File: src/rtl/axil_pkg.sv
// Shared types and constants for the AXI4-Lite command manager.
// No ports. Provides response codes, the FSM state encoding, the default
// AxPROT value, and the command and response record types.
package axil_pkg;

    localparam logic [1:0] RespOkay    = 2'b00;
    localparam logic [1:0] RespSlvErr  = 2'b10;
    localparam logic [1:0] RespDecErr  = 2'b11;
    localparam logic [2:0] ProtDefault = 3'b000;

    typedef enum logic [2:0] {
        StateResetExit,
        StateIdle,
        StateWaddr,
        StateWaitB,
        StateRaddr,
        StateWaitR,
        StateResp
    } state_e;

    typedef struct packed {
        logic        write;
        logic [31:0] addr;
        logic [31:0] wdata;
        logic [3:0]  wstrb;
    } cmd_t;

    typedef struct packed {
        logic        write;
        logic [31:0] rdata;
        logic [1:0]  resp;
        logic        timeout;
    } rsp_t;

    // A subordinate reported an error (SLVERR or DECERR).
    function automatic logic resp_is_err(input logic [1:0] resp);
        return (resp == RespSlvErr) || (resp == RespDecErr);
    endfunction

endpackage

File: src/rtl/axil_cmd_manager_if.sv
// AXI4-Lite bus bundle, 32-bit address and data.
// Modports:
//   master - the manager side: drives AW/W/AR payload and valids, B/R readies.
//   slave  - the subordinate side: the mirror image.
interface axil_cmd_manager_if;
    logic [31:0] awaddr;
    logic [2:0]  awprot;
    logic        awvalid;
    logic        awready;
    logic [31:0] wdata;
    logic [3:0]  wstrb;
    logic        wvalid;
    logic        wready;
    logic [1:0]  bresp;
    logic        bvalid;
    logic        bready;
    logic [31:0] araddr;
    logic [2:0]  arprot;
    logic        arvalid;
    logic        arready;
    logic [31:0] rdata;
    logic [1:0]  rresp;
    logic        rvalid;
    logic        rready;

    modport master (
        output awaddr, awprot, awvalid, input awready,
        output wdata, wstrb, wvalid,    input wready,
        input  bresp, bvalid,           output bready,
        output araddr, arprot, arvalid, input arready,
        input  rdata, rresp, rvalid,    output rready
    );

    modport slave (
        input  awaddr, awprot, awvalid, output awready,
        input  wdata, wstrb, wvalid,    output wready,
        output bresp, bvalid,           input bready,
        input  araddr, arprot, arvalid, output arready,
        output rdata, rresp, rvalid,    input rready
    );
endinterface

File: src/rtl/axil_cmd_manager_timeout_counter.sv
// Response-wait watchdog.
// Ports:
//   clk, resetn - clock, asynchronous active-low reset
//   clear       - restart the count from zero (has priority)
//   enable      - count this cycle
//   limit       - number of enabled cycles before expiry; 0 disables
//   expired     - high during the limit-th enabled cycle since the last clear
module timeout_counter #(
    parameter int WIDTH = 11
) (
    input  logic             clk,
    input  logic             resetn,
    input  logic             clear,
    input  logic             enable,
    input  logic [WIDTH-1:0] limit,
    output logic             expired
);

    logic [WIDTH-1:0] count_q;

    // Expiry is flagged in the cycle that would bring the count to limit,
    // so a limit of N yields exactly N waiting cycles.
    assign expired = enable && (limit != '0) && (count_q == limit - WIDTH'(1));

    always_ff @(posedge clk or negedge resetn) begin
        if (!resetn) begin
            count_q <= '0;
        end else if (clear) begin
            count_q <= '0;
        end else if (enable && !expired) begin
            count_q <= count_q + WIDTH'(1);
        end
    end

endmodule

File: src/rtl/axil_cmd_manager.sv
// AXI4-Lite manager: turns a valid/ready command stream into single
// AXI4-Lite reads or writes, one outstanding, one response per command.
// Ports:
//   aclk, aresetn      - clock, asynchronous active-low reset
//   s_cmd_*            - command in (write, addr, wdata, wstrb)
//   m_rsp_*            - response out (write echo, rdata, resp, timeout)
//   m_axi_lite         - AXI4-Lite manager channels
//   busy               - FSM is anywhere but IDLE
//   stray_count        - saturating count of B/R beats absorbed in IDLE
module axil_cmd_manager
    import axil_pkg::*;
#(
    parameter int TIMEOUT_CYCLES  = 1024,
    parameter int STRAY_CNT_WIDTH = 8
) (
    input  logic                       aclk,
    input  logic                       aresetn,
    input  logic                       s_cmd_valid,
    output logic                       s_cmd_ready,
    input  logic                       s_cmd_write,
    input  logic [31:0]                s_cmd_addr,
    input  logic [31:0]                s_cmd_wdata,
    input  logic [3:0]                 s_cmd_wstrb,
    output logic                       m_rsp_valid,
    input  logic                       m_rsp_ready,
    output logic                       m_rsp_write,
    output logic [31:0]                m_rsp_rdata,
    output logic [1:0]                 m_rsp_resp,
    output logic                       m_rsp_timeout,
    axil_cmd_manager_if.master         m_axi_lite,
    output logic                       busy,
    output logic [STRAY_CNT_WIDTH-1:0] stray_count
);

    localparam int TO_W = (TIMEOUT_CYCLES < 2) ? 1 : $clog2(TIMEOUT_CYCLES + 1);
    localparam logic [TO_W-1:0] TO_LIMIT = TO_W'(TIMEOUT_CYCLES);

    state_e state_q, state_d;
    cmd_t   cmd_q;
    rsp_t   rsp_q, rsp_d;
    logic   aw_done_q, w_done_q;
    logic   aw_hs, w_hs, b_hs, ar_hs, r_hs;
    logic   in_idle, in_wait;
    logic   to_expired;
    logic [STRAY_CNT_WIDTH-1:0] stray_q;
    logic [STRAY_CNT_WIDTH:0]   stray_sum;

    assign in_idle = (state_q == StateIdle);
    assign in_wait = (state_q == StateWaitB) || (state_q == StateWaitR);

    // Handshake strobes and bus outputs, all decoded from registered state.
    assign s_cmd_ready           = in_idle;
    assign m_axi_lite.awvalid    = (state_q == StateWaddr) && !aw_done_q;
    assign m_axi_lite.wvalid     = (state_q == StateWaddr) && !w_done_q;
    assign m_axi_lite.arvalid    = (state_q == StateRaddr);
    assign m_axi_lite.bready     = in_idle || (state_q == StateWaitB);
    assign m_axi_lite.rready     = in_idle || (state_q == StateWaitR);
    assign m_axi_lite.awaddr     = cmd_q.addr;
    assign m_axi_lite.araddr     = cmd_q.addr;
    assign m_axi_lite.wdata      = cmd_q.wdata;
    assign m_axi_lite.wstrb      = cmd_q.wstrb;
    assign m_axi_lite.awprot     = ProtDefault;
    assign m_axi_lite.arprot     = ProtDefault;

    assign aw_hs = m_axi_lite.awvalid && m_axi_lite.awready;
    assign w_hs  = m_axi_lite.wvalid  && m_axi_lite.wready;
    assign ar_hs = m_axi_lite.arvalid && m_axi_lite.arready;
    assign b_hs  = m_axi_lite.bvalid  && m_axi_lite.bready;
    assign r_hs  = m_axi_lite.rvalid  && m_axi_lite.rready;

    assign m_rsp_valid   = (state_q == StateResp);
    assign m_rsp_write   = rsp_q.write;
    assign m_rsp_rdata   = rsp_q.rdata;
    assign m_rsp_resp    = rsp_q.resp;
    assign m_rsp_timeout = rsp_q.timeout;
    assign busy          = !in_idle;
    assign stray_count   = stray_q;

    // Counter is held clear outside the wait states, so it starts at zero
    // on every entry to WAIT_B/WAIT_R.
    timeout_counter #(.WIDTH(TO_W)) u_timeout (
        .clk     (aclk),
        .resetn  (aresetn),
        .clear   (!in_wait),
        .enable  (in_wait),
        .limit   (TO_LIMIT),
        .expired (to_expired)
    );

    always_comb begin
        state_d = state_q;
        rsp_d   = rsp_q;
        unique case (state_q)
            StateResetExit: state_d = StateIdle;
            StateIdle: begin
                if (s_cmd_valid) state_d = s_cmd_write ? StateWaddr : StateRaddr;
            end
            StateWaddr: begin
                if ((aw_done_q || aw_hs) && (w_done_q || w_hs)) state_d = StateWaitB;
            end
            StateWaitB: begin
                // A beat in the expiry cycle takes precedence over the timeout.
                if (b_hs) begin
                    rsp_d   = '{write: cmd_q.write, rdata: '0, resp: m_axi_lite.bresp, timeout: 1'b0};
                    state_d = StateResp;
                end else if (to_expired) begin
                    rsp_d   = '{write: cmd_q.write, rdata: '0, resp: RespSlvErr, timeout: 1'b1};
                    state_d = StateResp;
                end
            end
            StateRaddr: begin
                if (ar_hs) state_d = StateWaitR;
            end
            StateWaitR: begin
                if (r_hs) begin
                    rsp_d   = '{write: cmd_q.write, rdata: m_axi_lite.rdata,
                                resp: m_axi_lite.rresp, timeout: 1'b0};
                    state_d = StateResp;
                end else if (to_expired) begin
                    rsp_d   = '{write: cmd_q.write, rdata: '0, resp: RespSlvErr, timeout: 1'b1};
                    state_d = StateResp;
                end
            end
            StateResp: begin
                if (m_rsp_ready) state_d = StateIdle;
            end
            default: state_d = StateIdle;
        endcase
    end

    // Beats absorbed in IDLE; B and R can both land in one cycle.
    always_comb begin
        stray_sum = {1'b0, stray_q}
                  + {{STRAY_CNT_WIDTH{1'b0}}, in_idle && b_hs}
                  + {{STRAY_CNT_WIDTH{1'b0}}, in_idle && r_hs};
    end

    always_ff @(posedge aclk or negedge aresetn) begin
        if (!aresetn) begin
            state_q   <= StateResetExit;
            cmd_q     <= '0;
            rsp_q     <= '0;
            aw_done_q <= 1'b0;
            w_done_q  <= 1'b0;
            stray_q   <= '0;
        end else begin
            state_q <= state_d;
            rsp_q   <= rsp_d;
            if (in_idle && s_cmd_valid) begin
                cmd_q <= '{write: s_cmd_write, addr: s_cmd_addr,
                           wdata: s_cmd_wdata, wstrb: s_cmd_wstrb};
            end
            // Per-channel done flags drop each valid independently.
            if (state_q != StateWaddr) begin
                aw_done_q <= 1'b0;
                w_done_q  <= 1'b0;
            end else begin
                if (aw_hs) aw_done_q <= 1'b1;
                if (w_hs)  w_done_q  <= 1'b1;
            end
            stray_q <= stray_sum[STRAY_CNT_WIDTH] ? '1 : stray_sum[STRAY_CNT_WIDTH-1:0];
        end
    end

endmodule
File: src/flat_wrapper.sv
// flat-port wrapper written by rule: the top's interface ports become plain ports
module axil_cmd_manager_flat import axil_pkg::*;
#(
    parameter int TIMEOUT_CYCLES  = 1024,
    parameter int STRAY_CNT_WIDTH = 8
)
  (aclk, aresetn, s_cmd_valid, s_cmd_ready, s_cmd_write, s_cmd_addr, s_cmd_wdata, s_cmd_wstrb, m_rsp_valid, m_rsp_ready, m_rsp_write, m_rsp_rdata, m_rsp_resp, m_rsp_timeout, busy, stray_count, m_axi_lite_awaddr, m_axi_lite_awprot, m_axi_lite_awvalid, m_axi_lite_awready, m_axi_lite_wdata, m_axi_lite_wstrb, m_axi_lite_wvalid, m_axi_lite_wready, m_axi_lite_bresp, m_axi_lite_bvalid, m_axi_lite_bready, m_axi_lite_araddr, m_axi_lite_arprot, m_axi_lite_arvalid, m_axi_lite_arready, m_axi_lite_rdata, m_axi_lite_rresp, m_axi_lite_rvalid, m_axi_lite_rready);
  axil_cmd_manager_if m_axi_lite_i ();
  input  logic aclk;
  input  logic aresetn;
  input  logic s_cmd_valid;
  output logic s_cmd_ready;
  input  logic s_cmd_write;
  input  logic [31:0] s_cmd_addr;
  input  logic [31:0] s_cmd_wdata;
  input  logic [3:0] s_cmd_wstrb;
  output logic m_rsp_valid;
  input  logic m_rsp_ready;
  output logic m_rsp_write;
  output logic [31:0] m_rsp_rdata;
  output logic [1:0] m_rsp_resp;
  output logic m_rsp_timeout;
  output logic busy;
  output logic [STRAY_CNT_WIDTH-1:0] stray_count;
  output wire logic [$bits(m_axi_lite_i.awaddr)-1:0] m_axi_lite_awaddr;
  output wire logic [$bits(m_axi_lite_i.awprot)-1:0] m_axi_lite_awprot;
  output wire logic [$bits(m_axi_lite_i.awvalid)-1:0] m_axi_lite_awvalid;
  input wire logic [$bits(m_axi_lite_i.awready)-1:0] m_axi_lite_awready;
  output wire logic [$bits(m_axi_lite_i.wdata)-1:0] m_axi_lite_wdata;
  output wire logic [$bits(m_axi_lite_i.wstrb)-1:0] m_axi_lite_wstrb;
  output wire logic [$bits(m_axi_lite_i.wvalid)-1:0] m_axi_lite_wvalid;
  input wire logic [$bits(m_axi_lite_i.wready)-1:0] m_axi_lite_wready;
  input wire logic [$bits(m_axi_lite_i.bresp)-1:0] m_axi_lite_bresp;
  input wire logic [$bits(m_axi_lite_i.bvalid)-1:0] m_axi_lite_bvalid;
  output wire logic [$bits(m_axi_lite_i.bready)-1:0] m_axi_lite_bready;
  output wire logic [$bits(m_axi_lite_i.araddr)-1:0] m_axi_lite_araddr;
  output wire logic [$bits(m_axi_lite_i.arprot)-1:0] m_axi_lite_arprot;
  output wire logic [$bits(m_axi_lite_i.arvalid)-1:0] m_axi_lite_arvalid;
  input wire logic [$bits(m_axi_lite_i.arready)-1:0] m_axi_lite_arready;
  input wire logic [$bits(m_axi_lite_i.rdata)-1:0] m_axi_lite_rdata;
  input wire logic [$bits(m_axi_lite_i.rresp)-1:0] m_axi_lite_rresp;
  input wire logic [$bits(m_axi_lite_i.rvalid)-1:0] m_axi_lite_rvalid;
  output wire logic [$bits(m_axi_lite_i.rready)-1:0] m_axi_lite_rready;
  assign m_axi_lite_awaddr = m_axi_lite_i.awaddr;
  assign m_axi_lite_awprot = m_axi_lite_i.awprot;
  assign m_axi_lite_awvalid = m_axi_lite_i.awvalid;
  assign m_axi_lite_i.awready = m_axi_lite_awready;
  assign m_axi_lite_wdata = m_axi_lite_i.wdata;
  assign m_axi_lite_wstrb = m_axi_lite_i.wstrb;
  assign m_axi_lite_wvalid = m_axi_lite_i.wvalid;
  assign m_axi_lite_i.wready = m_axi_lite_wready;
  assign m_axi_lite_i.bresp = m_axi_lite_bresp;
  assign m_axi_lite_i.bvalid = m_axi_lite_bvalid;
  assign m_axi_lite_bready = m_axi_lite_i.bready;
  assign m_axi_lite_araddr = m_axi_lite_i.araddr;
  assign m_axi_lite_arprot = m_axi_lite_i.arprot;
  assign m_axi_lite_arvalid = m_axi_lite_i.arvalid;
  assign m_axi_lite_i.arready = m_axi_lite_arready;
  assign m_axi_lite_i.rdata = m_axi_lite_rdata;
  assign m_axi_lite_i.rresp = m_axi_lite_rresp;
  assign m_axi_lite_i.rvalid = m_axi_lite_rvalid;
  assign m_axi_lite_rready = m_axi_lite_i.rready;
  axil_cmd_manager #(.TIMEOUT_CYCLES(TIMEOUT_CYCLES), .STRAY_CNT_WIDTH(STRAY_CNT_WIDTH)) u_core (.aclk(aclk), .aresetn(aresetn), .s_cmd_valid(s_cmd_valid), .s_cmd_ready(s_cmd_ready), .s_cmd_write(s_cmd_write), .s_cmd_addr(s_cmd_addr), .s_cmd_wdata(s_cmd_wdata), .s_cmd_wstrb(s_cmd_wstrb), .m_rsp_valid(m_rsp_valid), .m_rsp_ready(m_rsp_ready), .m_rsp_write(m_rsp_write), .m_rsp_rdata(m_rsp_rdata), .m_rsp_resp(m_rsp_resp), .m_rsp_timeout(m_rsp_timeout), .m_axi_lite(m_axi_lite_i), .busy(busy), .stray_count(stray_count));
endmodule
File: config.mk
export PLATFORM = asap7
export DESIGN_NAME = axil_cmd_manager_flat
export DESIGN_NICKNAME = d
export VERILOG_FILES = /design/src/rtl/axil_pkg.sv /design/src/rtl/axil_cmd_manager_if.sv /design/src/rtl/axil_cmd_manager_timeout_counter.sv /design/src/rtl/axil_cmd_manager.sv /design/src/flat_wrapper.sv
export SDC_FILE = /design/constraint.sdc
export NUM_CORES = 1
export LEC_CHECK = 0
export BUFFER_PORTS_ARGS = -buffer_cell BUFx4_ASAP7_75t_R
export CAP_MARGIN = 20
export CORE_ASPECT_RATIO = 1.25
export CORE_MARGIN = 2
export CORE_UTILIZATION = 43
export CORNER = TC
export DETAILED_ROUTE_END_ITERATION = 8
export GPL_ROUTABILITY_DRIVEN = 0
export PLACE_DENSITY = 0.72
export SYNTH_ARGS = -nofsm -noshare
export SYNTH_HDL_FRONTEND = slang
export SYNTH_SLANG_ARGS = --single-unit
File: constraint.sdc
# times in ps, capacitances in fF
create_clock -name aclk -period 1074 [get_ports aclk]
set_clock_uncertainty 20 [all_clocks]
set_input_delay 53.7 -clock aclk [delete_from_list [all_inputs] [get_ports aclk]]
set_output_delay 53.7 -clock aclk [all_outputs]
set_load 10 [all_outputs]
---- Yosys cells after proc, flatten, opt, wreduce, memory -nomap -nowiden ----
Cells that the tools add are included.
storage, ports and cells
  input bits .............................. 114
  register bits after elaboration ......... 129
  word-level logic and storage cells ...... 75
operators by class
  equal/unequal tests ..................... 13
  add/sub/neg operators ................... 3
  mux-type cells .......................... 20
  reduce and logical (&&, ||, !) cells .... 26
operators with widths
  cell                                                                      count
  36-bit 2-to-1 mux                                                         3
  36-bit one-hot mux with 2 select lines                                    1
  3-bit 2-to-1 mux                                                          8
  11-bit 2-to-1 mux                                                         2
  3-bit one-hot mux with 6 select lines                                     1
  1-bit logical AND                                                         13
  11-bit by 1-bit adder with 11-bit output (second input constant)          1
  11-bit by 10-bit equality test with 1-bit output (second input constant)  1
  8-bit by 1-bit adder with 9-bit output                                    1
  9-bit by 1-bit adder with 9-bit output                                    1
  3-bit equality test (second input constant)                               3
  8-bit 2-to-1 mux                                                          1
  2-bit inequality test (second input constant)                             4
  3-bit by 2-bit equality test with 1-bit output (second input constant)    2
  2-bit nonzero test                                                        3
  1-bit logical OR                                                          5
  1-bit logical NOT                                                         4
  1-bit 2-to-1 mux                                                          4
  4-bit AND reduction                                                       1
  3-bit by 1-bit equality test with 1-bit output (second input constant)    1
  3-bit by 2-bit inequality test with 1-bit output (second input constant)  1
  2-bit by 1-bit inequality test with 1-bit output (second input constant)  1

---- Depth between registers and ports, before layout ----
Gate-level depths: netlist (run 1).
  depth in word-level cells ............... 7
  mapped depth ............................ 11
  gate-level depth less buffers ........... 9

---- Cells and area by module ----
A second synthesis (run 1) with hierarchy kept.
second synthesis, totals
  cell total of the unflattened synthesis .. 743
  area, all modules ....................... 100.821 sq um
by module, submodules not included
  module            times used  cells an instance  sequential area each (sq um)  area an instance (sq um)
  axil_cmd_manager  1           633                44.731                        85.920
  timeout_counter   1           110                4.170                         14.901

---- Worst setup path before layout (run 1) ----
OpenSTA, ideal clock, no wires.
  kind .................................... register -> register
  start point ............................. register u_core.state_q[1]
  end point ............................... register u_core.stray_q[1] (netlist: u_core.stray_count[1])
  data required time ...................... 1035.3 ps
  arrival ................................. 457.3 ps
  period minus slack after synthesis ...... 496.0 ps
  slack ................................... 578.0 ps
  cell stages (with the launch flop) ...... 12
  path through ............................ DFFASRHQNx1 -> BUFx2 -> AND3x1 -> BUFx2 -> BUFx2 -> AND2x2 -> FAx1 -> OR4x1 -> OR3x1 -> OR2x2 -> NOR2x1 -> OR2x2
on the way
  longest elaborated chain between the ends .. 7
  elaborated cells on any way between the ends .. 12
  classes of those cells .................. 2 x add/sub; 3 x eq/ne; 1 x mux; 6 x reduce/logical
RTL lines
  what                                              RTL line                 text
  start, declared                                   axil_cmd_manager.sv:38   state_e state_q, state_d;
  start signal, assigned                            axil_cmd_manager.sv:140  state_q <= StateResetExit;
  start signal, assigned                            axil_cmd_manager.sv:147  state_q <= state_d;
  3-bit by 1-bit equality test with 1-bit output *  axil_cmd_manager.sv:48   assign in_idle = (state_q == StateIdle);
  via s_cmd_ready                                   flat_wrapper.sv:12       output logic s_cmd_ready;
  1-bit logical OR                                  axil_cmd_manager.sv:56   assign m_axi_lite.bready = in_idle || (state_q == StateWaitB);
  1-bit logical AND                                 axil_cmd_manager.sv:68   assign b_hs = m_axi_lite.bvalid && m_axi_lite.bready;
  1-bit logical AND                                 axil_cmd_manager.sv:134  + {{STRAY_CNT_WIDTH{1'b0}}, in_idle && b_hs}
  8-bit by 1-bit adder with 9-bit output            axil_cmd_manager.sv:134
  9-bit by 1-bit adder with 9-bit output *          axil_cmd_manager.sv:135  + {{STRAY_CNT_WIDTH{1'b0}}, in_idle && r_hs};
  8-bit 2-to-1 mux *                                axil_cmd_manager.sv:161  stray_q <= stray_sum[STRAY_CNT_WIDTH] ? '1 : stray_sum[STRAY_CNT_WIDTH-1:0];
  end signal, assigned                              axil_cmd_manager.sv:161
  end, declared                                     axil_cmd_manager.sv:45   logic [STRAY_CNT_WIDTH-1:0] stray_q;
Mark *: on every way through the listed nets, which the timed path passes. The rest lies on a longest branch.
A chain may end at the register's enable or synchronous reset.

---- Final worst setup path (run 1) ----
  start point ............................. register u_core.state_q[0]
  end point ............................... register u_core.cmd_q (netlist bit u_core.m_axi_lite.araddr[1])
on the way
  longest elaborated chain between the ends .. 2
RTL lines
  what                                            RTL line                 text
  3-bit by 1-bit equality test with 1-bit output  axil_cmd_manager.sv:48
  1-bit logical AND                               axil_cmd_manager.sv:149  if (in_idle && s_cmd_valid) begin
  end signal, assigned                            axil_cmd_manager.sv:150  cmd_q <= '{write: s_cmd_write, addr: s_cmd_addr,
  end, declared                                   axil_cmd_manager.sv:39   cmd_t cmd_q;
No other way between the ends.

==> flow_metrics.env, run 1 <==
export IMPL_cts_tree="done"
export IMPL_setup_tns_ps=0
export IMPL_relSlewSlack_pct=33.2
export IMPL_crit_required_ps=1129
export IMPL_end_kind="flop"
export IMPL_nets=1210
export IMPL_syn_inst=674
export IMPL_grt_max_degree=72
export IMPL_mappedNetlistArea_um2=92.1
export IMPL_crit_family="buffers and inverters"
export IMPL_post_dp_cell_area_um2=118
export IMPL_arrival_ps=629
export IMPL_clockBufferDepth=2
export IMPL_crit_path_frequent_cell="BUFx3"
export IMPL_rr_worst_depth=6
export IMPL_drt_first_iter_violations=170
export IMPL_p_leak_nw=101
export IMPL_insertion_delay_ps=83
export IMPL_drcViolationCount=0
export IMPL_ctsResizeCount=0
export IMPL_core_um2=207
export IMPL_finalHoldViolations=0
export IMPL_h_tree_depth=4
export IMPL_critPathSlowestCell="AND3x1"
export IMPL_row_count=59
export IMPL_syn_avg_cell_area_um2=0.137
export IMPL_die_area_um2=348
export IMPL_synth_seq_cells=129
export IMPL_clock_sinks=129
export IMPL_dr_pass1_iters=4
export IMPL_numCtsBuffers=17
export IMPL_syn_to_final_growth_pct=45.6
export IMPL_path_cells="INVx1 -> AND3x1 -> BUFx3 -> NAND2x1 -> BUFx3 -> AO21x1"
export IMPL_diodes=0
export IMPL_start_kind="flop"
export IMPL_max_freq_ghz=1.74
export IMPL_maxCapViolCount=0
export IMPL_min_period_over_period_pct=53.4
export IMPL_r2r_end="u_core.m_axi_lite.araddr[1]$_DFFE_PN0P_"
export IMPL_num_vias=7547
export IMPL_fin_area_um2=134
export IMPL_power_density_nw_per_um2=7470
export IMPL_maxSlewViolCount=0
export IMPL_grt_overflow_total=0
export IMPL_critPathMaxFanout=60
export IMPL_rsz0062_at_grt="false"
export IMPL_whs_ps=3.82
export IMPL_r2r_start="u_core.state_q[0]$_DFFE_PN0P_"
export IMPL_start_util_pct=44.4
export IMPL_clockRootBuffer="BUFx4"
export IMPL_clk_pin_slew_ps=16
export IMPL_tightest_slew_ps=214
export IMPL_setup_viol=0
export IMPL_die_w_um=17.1
export IMPL_ios=272
export IMPL_grt_usage_pct=8.54
export IMPL_critPathKind="flop to flop"
export IMPL_vias_per_cell=6.16
export IMPL_n_fill_cell=1063
export IMPL_min_period_ps=574
export IMPL_synth_cell_types=33
export IMPL_drt_wl_total_mm=2.52
export IMPL_ys_seq_area_share_pct=53.1
export IMPL_layout_drive_gt1_share_pct=43.8
export IMPL_cpPeakStageDelay_ps=109
export IMPL_port_buffers=265
export IMPL_hp_class="input pin to async pin"
export IMPL_grt_pass1_wl_mm=3.80
export IMPL_outcome="complete, no violations"
export IMPL_reg2reg_slack_ps=500
export IMPL_ir_drop_uv=3040
export IMPL_dpl_hpwl_mm=1.81
export IMPL_ys_warn_count=1
export IMPL_fp_dieH_um=20.4
export IMPL_final_common_cell="BUFx4"
export IMPL_critPathBufInv=3
export IMPL_first_global_vias=6966
export IMPL_ant_nets=0
export IMPL_layout_common_cells="BUFx4, BUFx2, DFFASRHQNx1, TIEHIx1, INVx1"
export IMPL_avgRoutedWirePerCell_um=2.05
[per-stage QoR]
| step | utilization [%] | instances | total power, mW | setup WS, ps |
|---|---|---|---|---|
| floorplan | - | 807 | 0.741 | 578 |
| global placement | 56.8 | 1049 | 0.849 | 517 |
| detailed placement | 56.8 | 1049 | 0.852 | 506 |
| CTS | 64.7 | 1226 | 1.01 | 501 |
| global route | 64.7 | 1226 | 1.03 | 479 |
| finish | 64.7 | 1226 | 1.00 | 500 |
[layer usage]
layer  wire (um)  vias up  global-route usage [%]
M7             0        -                       0
M6             0        0                       0
M5           195        0                    3.83
M4           328      160                    4.06
M3          1160      582                    16.4
M2           837     4010                    17.9
M1             -     2795                       -
[worst max path at each step]
stage | startpoint | to | slack (ps) | cells after the start
6_report | u_core.state_q[0]$_DFFE_PN0P_ | u_core.m_axi_lite.araddr[1]$_DFFE_PN0P_ | 500 | 6
5_1_grt | u_core.state_q[0]$_DFFE_PN0P_ | u_core.m_axi_lite.wdata[21]$_DFFE_PN0P_ | 479 | 6
4_1_cts | u_core.state_q[0]$_DFFE_PN0P_ | u_core.stray_count[1]$_DFF_PN0_ | 501 | 9
3_5_place_dp | u_core.state_q[0]$_DFFE_PN0P_ | u_core.stray_count[4]$_DFF_PN0_ | 506 | 9
3_3_place_gp | u_core.state_q[0]$_DFFE_PN0P_ | u_core.stray_count[4]$_DFF_PN0_ | 517 | 9
2_1_floorplan | u_core.state_q[1]$_DFFE_PN0P_ | u_core.stray_count[1]$_DFF_PN0_ | 578 | 11
[final cells by class]
cell class | instances | area (um2) | share of cell area, %
flip-flops and latches | 129 | 48.9 | 36.5
repair buffers | 413 | 37.9 | 28.3
multi-input cells | 272 | 26.7 | 19.9
tie cells | 135 | 5.90 | 4.41
inverters | 127 | 5.55 | 4.14
clock buffers | 18 | 3.54 | 2.64
well taps | 118 | 3.44 | 2.57
clock inverters | 14 | 2.11 | 1.58
[timing repair]
item                                    4_1_cts  5_1_grt
hold buffers                                145        0
endpoints found under the setup margin        0        0
setup buffers                                 0        0
endpoints found under the hold margin       176        0
[where the power goes]
part | total, mW | internal [mW] | switching [mW]
sequential | 0.236 | 0.212 | 0.0249
combinational | 0.620 | 0.206 | 0.414
clock | 0.145 | 0.0764 | 0.0688
[flip-flops by register name (all words and copies together) (netlist names)]
register and count:
u_core.state_q 3, u_core.cmd_q 1, u_core.aw_done_q 1, u_core.w_done_q 1, u_core.m_rsp_rdata 32, u_core.m_axi_lite.wstrb 4, u_core.stray_count 8, u_core.m_rsp_resp 2
u_core.m_rsp_timeout 1, u_core.u_timeout.count_q 11, u_core.m_axi_lite.araddr 32, u_core.m_rsp_write 1, u_core.m_axi_lite.wdata 32
[synth_stat cells]
library cell | count | area share (%)
TIEHIx1 | 1 | 0.048
OA21x2 | 8 | 0.89
DFFASRHQNx1 | 129 | 53
AND2x2 | 10 | 0.95
BUFx6f | 4 | 0.63
OA211x2 | 4 | 0.51
AND4x1 | 1 | 0.11
NAND2x1 | 7 | 0.67
OA22x2 | 2 | 0.32
AO21x1 | 79 | 7.5
AO32x1 | 35 | 4.4
TIELOx1 | 1 | 0.048
XNOR2x2 | 3 | 0.52
AO22x1 | 1 | 0.14
BUFx2 | 139 | 11
AND3x1 | 79 | 7.5
OAI21x1 | 4 | 0.51
OAI22x1 | 1 | 0.16
NOR2x2 | 2 | 0.32
AOI211x1 | 1 | 0.19
OR2x2 | 8 | 0.76
AOI22x1 | 1 | 0.16
FAx1 | 1 | 0.22
OR4x1 | 6 | 0.67
INVx1 | 127 | 6.0
AOI21x1 | 2 | 0.25
BUFx3 | 1 | 0.095
AO221x1 | 4 | 0.63
XNOR2x1 | 1 | 0.19
OR5x1 | 1 | 0.13
XOR2x2 | 3 | 0.52
OR3x1 | 4 | 0.38
NOR2x1 | 4 | 0.38
[kinds of logic (layout without fill, tap and decap cells)]
kind of cell,count (synthesis),count (layout),synth area share (%)
fa+ha+maj,1,1,0.222
simple gates,122,122,11.9
other cells,2,135,0.0950
buf+inv,271,572,17.8
flops,129,129,53.1
xor+xnor,7,7,1.24
compound gates,142,142,15.7
[worst reg2reg max path: cells and delay by family, from the launching register on]
kind	cells	stage delay [ps]
AO/OA/AOI/OAI	1	79
AND/OR/NAND/NOR	2	162
flip-flops	1	93
buffers and inverters	3	212
(Power assumes the default switching activity.)
==> inputs of run 2 (changes only) <==
--- a/config.mk
+++ b/config.mk
@@ -5,6 +5,7 @@
 export SDC_FILE = /design/constraint.sdc
 export NUM_CORES = 1
 export LEC_CHECK = 0
+export ABC_AREA = 1
 export BUFFER_PORTS_ARGS = -buffer_cell BUFx4_ASAP7_75t_R
 export CAP_MARGIN = 20
 export CORE_ASPECT_RATIO = 1.25
@@ -13,7 +14,7 @@
 export CORNER = TC
 export DETAILED_ROUTE_END_ITERATION = 8
 export GPL_ROUTABILITY_DRIVEN = 0
-export PLACE_DENSITY = 0.72
+export PLACE_DENSITY = 0.74
 export SYNTH_ARGS = -nofsm -noshare
 export SYNTH_HDL_FRONTEND = slang
 export SYNTH_SLANG_ARGS = --single-unit
==> constraint.sdc (replaced) <==
# times in ps, capacitances in fF
create_clock -name aclk -period 460 [get_ports aclk]
set_clock_uncertainty 20 [all_clocks]
set_input_delay 23 -clock aclk [delete_from_list [all_inputs] [get_ports aclk]]
set_output_delay 23 -clock aclk [all_outputs]
set_load 10 [all_outputs]
==> run 2 against run 1 <==
Routed wire length up 22%. Global-route usage up 0.67 points. Final area up 17%. Synthesized area up 6.0%. Sequential cell count unchanged. Die area up 4.7%. Clock-buffer cell count up 5. Sequential power rose to 2.5 times the previous value.
==> flow_metrics.env, run 2 <==
export IMPL_min_period_ps=438
export IMPL_end_kind="output port"
export IMPL_num_vias=8991
export IMPL_syn_avg_cell_area_um2=0.133
export IMPL_path_cells="INVx1 -> AND3x1 -> BUFx6f -> INVx1 -> BUFx4"
export IMPL_crit_family="buffers and inverters"
export IMPL_layout_drive_gt1_share_pct=50.3
export IMPL_n_fill_cell=947
export IMPL_die_area_um2=364
export IMPL_ys_flop_type="DFFASRHQNx1"
export IMPL_regArea_um2=48.9
export IMPL_mappedNetlistArea_um2=97.6
export IMPL_wl_m3_mm=1.61
export IMPL_yosysMostFrequentCell="INVx1"
export IMPL_fp_dieH_um=20.8
export IMPL_clock_sinks=129
export IMPL_syn_inst=732
export IMPL_relSlewSlack_pct=30.3
export IMPL_finalHoldViolations=0
export IMPL_wl_m4_um=357
export IMPL_row_count=61
export IMPL_die_w_um=17.5
export IMPL_first_global_vias=7912
export IMPL_ant_nets=0
export IMPL_clk_pin_slew_ps=15
export IMPL_clockBufferDepth=2
export IMPL_h_tree_depth=4
export IMPL_tightest_slew_ps=223
export IMPL_crit_required_ps=417
export IMPL_post_dp_cell_area_um2=124
export IMPL_ir_drop_uv=7970
export IMPL_post_synth_top_area_cell="DFFASRHQNx1"
export IMPL_wl_m2_um=903
export IMPL_syn_to_final_growth_pct=60.7
export IMPL_ctsResizeCount=0
export IMPL_crit_path_frequent_cell="INVx1"
export IMPL_cts_tree="done"
export IMPL_p_leak_nw=127
export IMPL_cpPeakStageDelay_ps=97
export IMPL_outcome="complete, no violations"
export IMPL_nets=1513
export IMPL_critPathMaxFanout=55
export IMPL_maxSlewViolCount=0
export IMPL_critPathKind="flop to output port"
export IMPL_drt_first_iter_violations=198
export IMPL_ys_seq_area_share_pct=50.1
export IMPL_dr_pass1_iters=4
export IMPL_setup_tns_ps=0
export IMPL_critPathBufInv=4
export IMPL_start_util_pct=44.3
export IMPL_multi_input_area_um2=30.2
export IMPL_grt_pass1_wl_mm=4.25
export IMPL_ys_warn_count=1
export IMPL_critPathSlowestCell="DFFASRHQNx1"
export IMPL_setup_ws_ps=22.2
export IMPL_start_kind="flop"
export IMPL_drt_wl_total_mm=3.08
export IMPL_maxCapViolCount=0
export IMPL_min_period_over_period_pct=95.2
export IMPL_avgRoutedWirePerCell_um=2.01
export IMPL_final_common_cell="BUFx2"
export IMPL_fin_area_um2=157
export IMPL_port_buffers=265
export IMPL_ios=272
export IMPL_hp_class="input pin to flop"
export IMPL_dpl_hpwl_mm=1.93
export IMPL_max_freq_ghz=2.28
export IMPL_grt_max_degree=92
export IMPL_p_total_mw=2.57
export IMPL_synth_seq_cells=129
export IMPL_vias_per_cell=5.87
export IMPL_synth_commonest_cells="INVx1, BUFx2, DFFASRHQNx1"
export IMPL_synth_cell_types=30
export IMPL_synth_top_area_share_pct=50.1
export IMPL_drcViolationCount=0
export IMPL_arrival_ps=395
export IMPL_layout_common_cells="BUFx2, BUFx4, INVx1, DFFASRHQNx1, TIEHIx1"
export IMPL_yosys_top_cells_area="DFFASRHQNx1, BUFx2, AND3x1"
export IMPL_setup_viol=0
export IMPL_dp_slack_ps=40.9
export IMPL_power_density_nw_per_um2=16400
export IMPL_core_um2=221
export IMPL_clockRootBuffer="BUFx4"
export IMPL_grt_usage_pct=9.20
export IMPL_diodes=0
export IMPL_insertion_delay_ps=86
export IMPL_rsz0062_at_grt="false"
export IMPL_grt_overflow_total=0
export IMPL_async_flop_share_pct=100
export IMPL_numCtsBuffers=17
[run 2: cell count changes after synthesis, moves of 12 or more]
cell     change
NAND2x1     +14
OAI21x1     +12
NOR2x1      +18
AO32x1      -35
OAI22x1     +32
INVx1       +36
[run 2: logic make-up (layout without fill, tap and decap cells)]
group / Yosys count / after routing / synth area share, %
AO/OA/AOI/OAI: 141 / 141 / 15.5
XOR/XNOR: 6 / 6 / 0.986
adder cells (fa/ha/maj): 1 / 1 / 0.209
buffers and inverters: 305 / 850 / 18.8
flip-flops: 129 / 129 / 50.1
other: 2 / 135 / 0.0896
AND/OR/NAND/NOR: 148 / 148 / 14.3
[run 2: what timing repair did]
action                     4_1_cts  5_1_grt
hold buffers                   232      137
setup endpoints to repair        0       20
setup buffers                    0       12
hold endpoints to repair       199      135
[run 2: power by group]
group	total, mW	switching [mW]	internal [mW]
sequential	0.590	0.0797	0.510
clock	0.341	0.137	0.204
combinational	1.64	1.07	0.568
total	2.57	1.29	1.28
[run 2: final cells by class]
| class | count | area share [%] |
|---|---|---|
| tie | 135 | 3.76 |
| inverter | 165 | 4.67 |
| tap | 122 | 2.27 |
| multi-input combinational | 296 | 19.3 |
| sequential | 129 | 31.2 |
| clock buffer | 23 | 2.83 |
| timing repair buffer | 654 | 35.6 |
| clock inverter | 8 | 0.390 |
[run 2: through the flow]
stage,hold slack (ps),instances,utilization [%]
2_1_floorplan,-18.2,865,-
4_1_cts,-42.1,1383,66.1
3_3_place_gp,33.1,1120,56.1
5_1_grt,3.86,1532,71.1
3_5_place_dp,33.5,1120,56.1
6_report,7.44,1532,71.1
[run 2: tightest hold or removal path: stages]
cell and delay, ps:
BUFx4 19, INVx1 10, NAND3x1 20, INVx1 11, NOR3x1 14, AOI21x1 9, BUFx2 17
[run 2: path summary, 6_finish.rpt]
check                                                       startpoint                                 endpoint  slack [ps]  cells past startpoint
worst min register to register  u_core.m_axi_lite.wdata[1]$_DFFE_PN0P_   u_core.m_axi_lite.wdata[1]$_DFFE_PN0P_          50                      2
max in group asynchronous                                      aresetn          u_core.stray_count[4]$_DFF_PN0_         332                      7
worst max register to register           u_core.state_q[2]$_DFFE_PN0P_       u_core.m_rsp_rdata[22]$_DFFE_PN0P_          28                      9
worst max-delay path                     u_core.state_q[0]$_DFFE_PN0P_                                     busy          22                      5
min in group asynchronous                                      aresetn  u_core.m_axi_lite.wdata[24]$_DFFE_PN0P_          15                      6
worst min-delay path                                m_axi_lite_arready            u_core.state_q[2]$_DFFE_PN0P_           7                      7
[run 2: layer usage]
metal | GRT usage (%) | part of all wire (%)
M7 | 0 | 0
M6 | 0 | 0
M5 | 4.59 | 6.9
M4 | 4.24 | 12
M3 | 19.1 | 52
M2 | 17.2 | 29
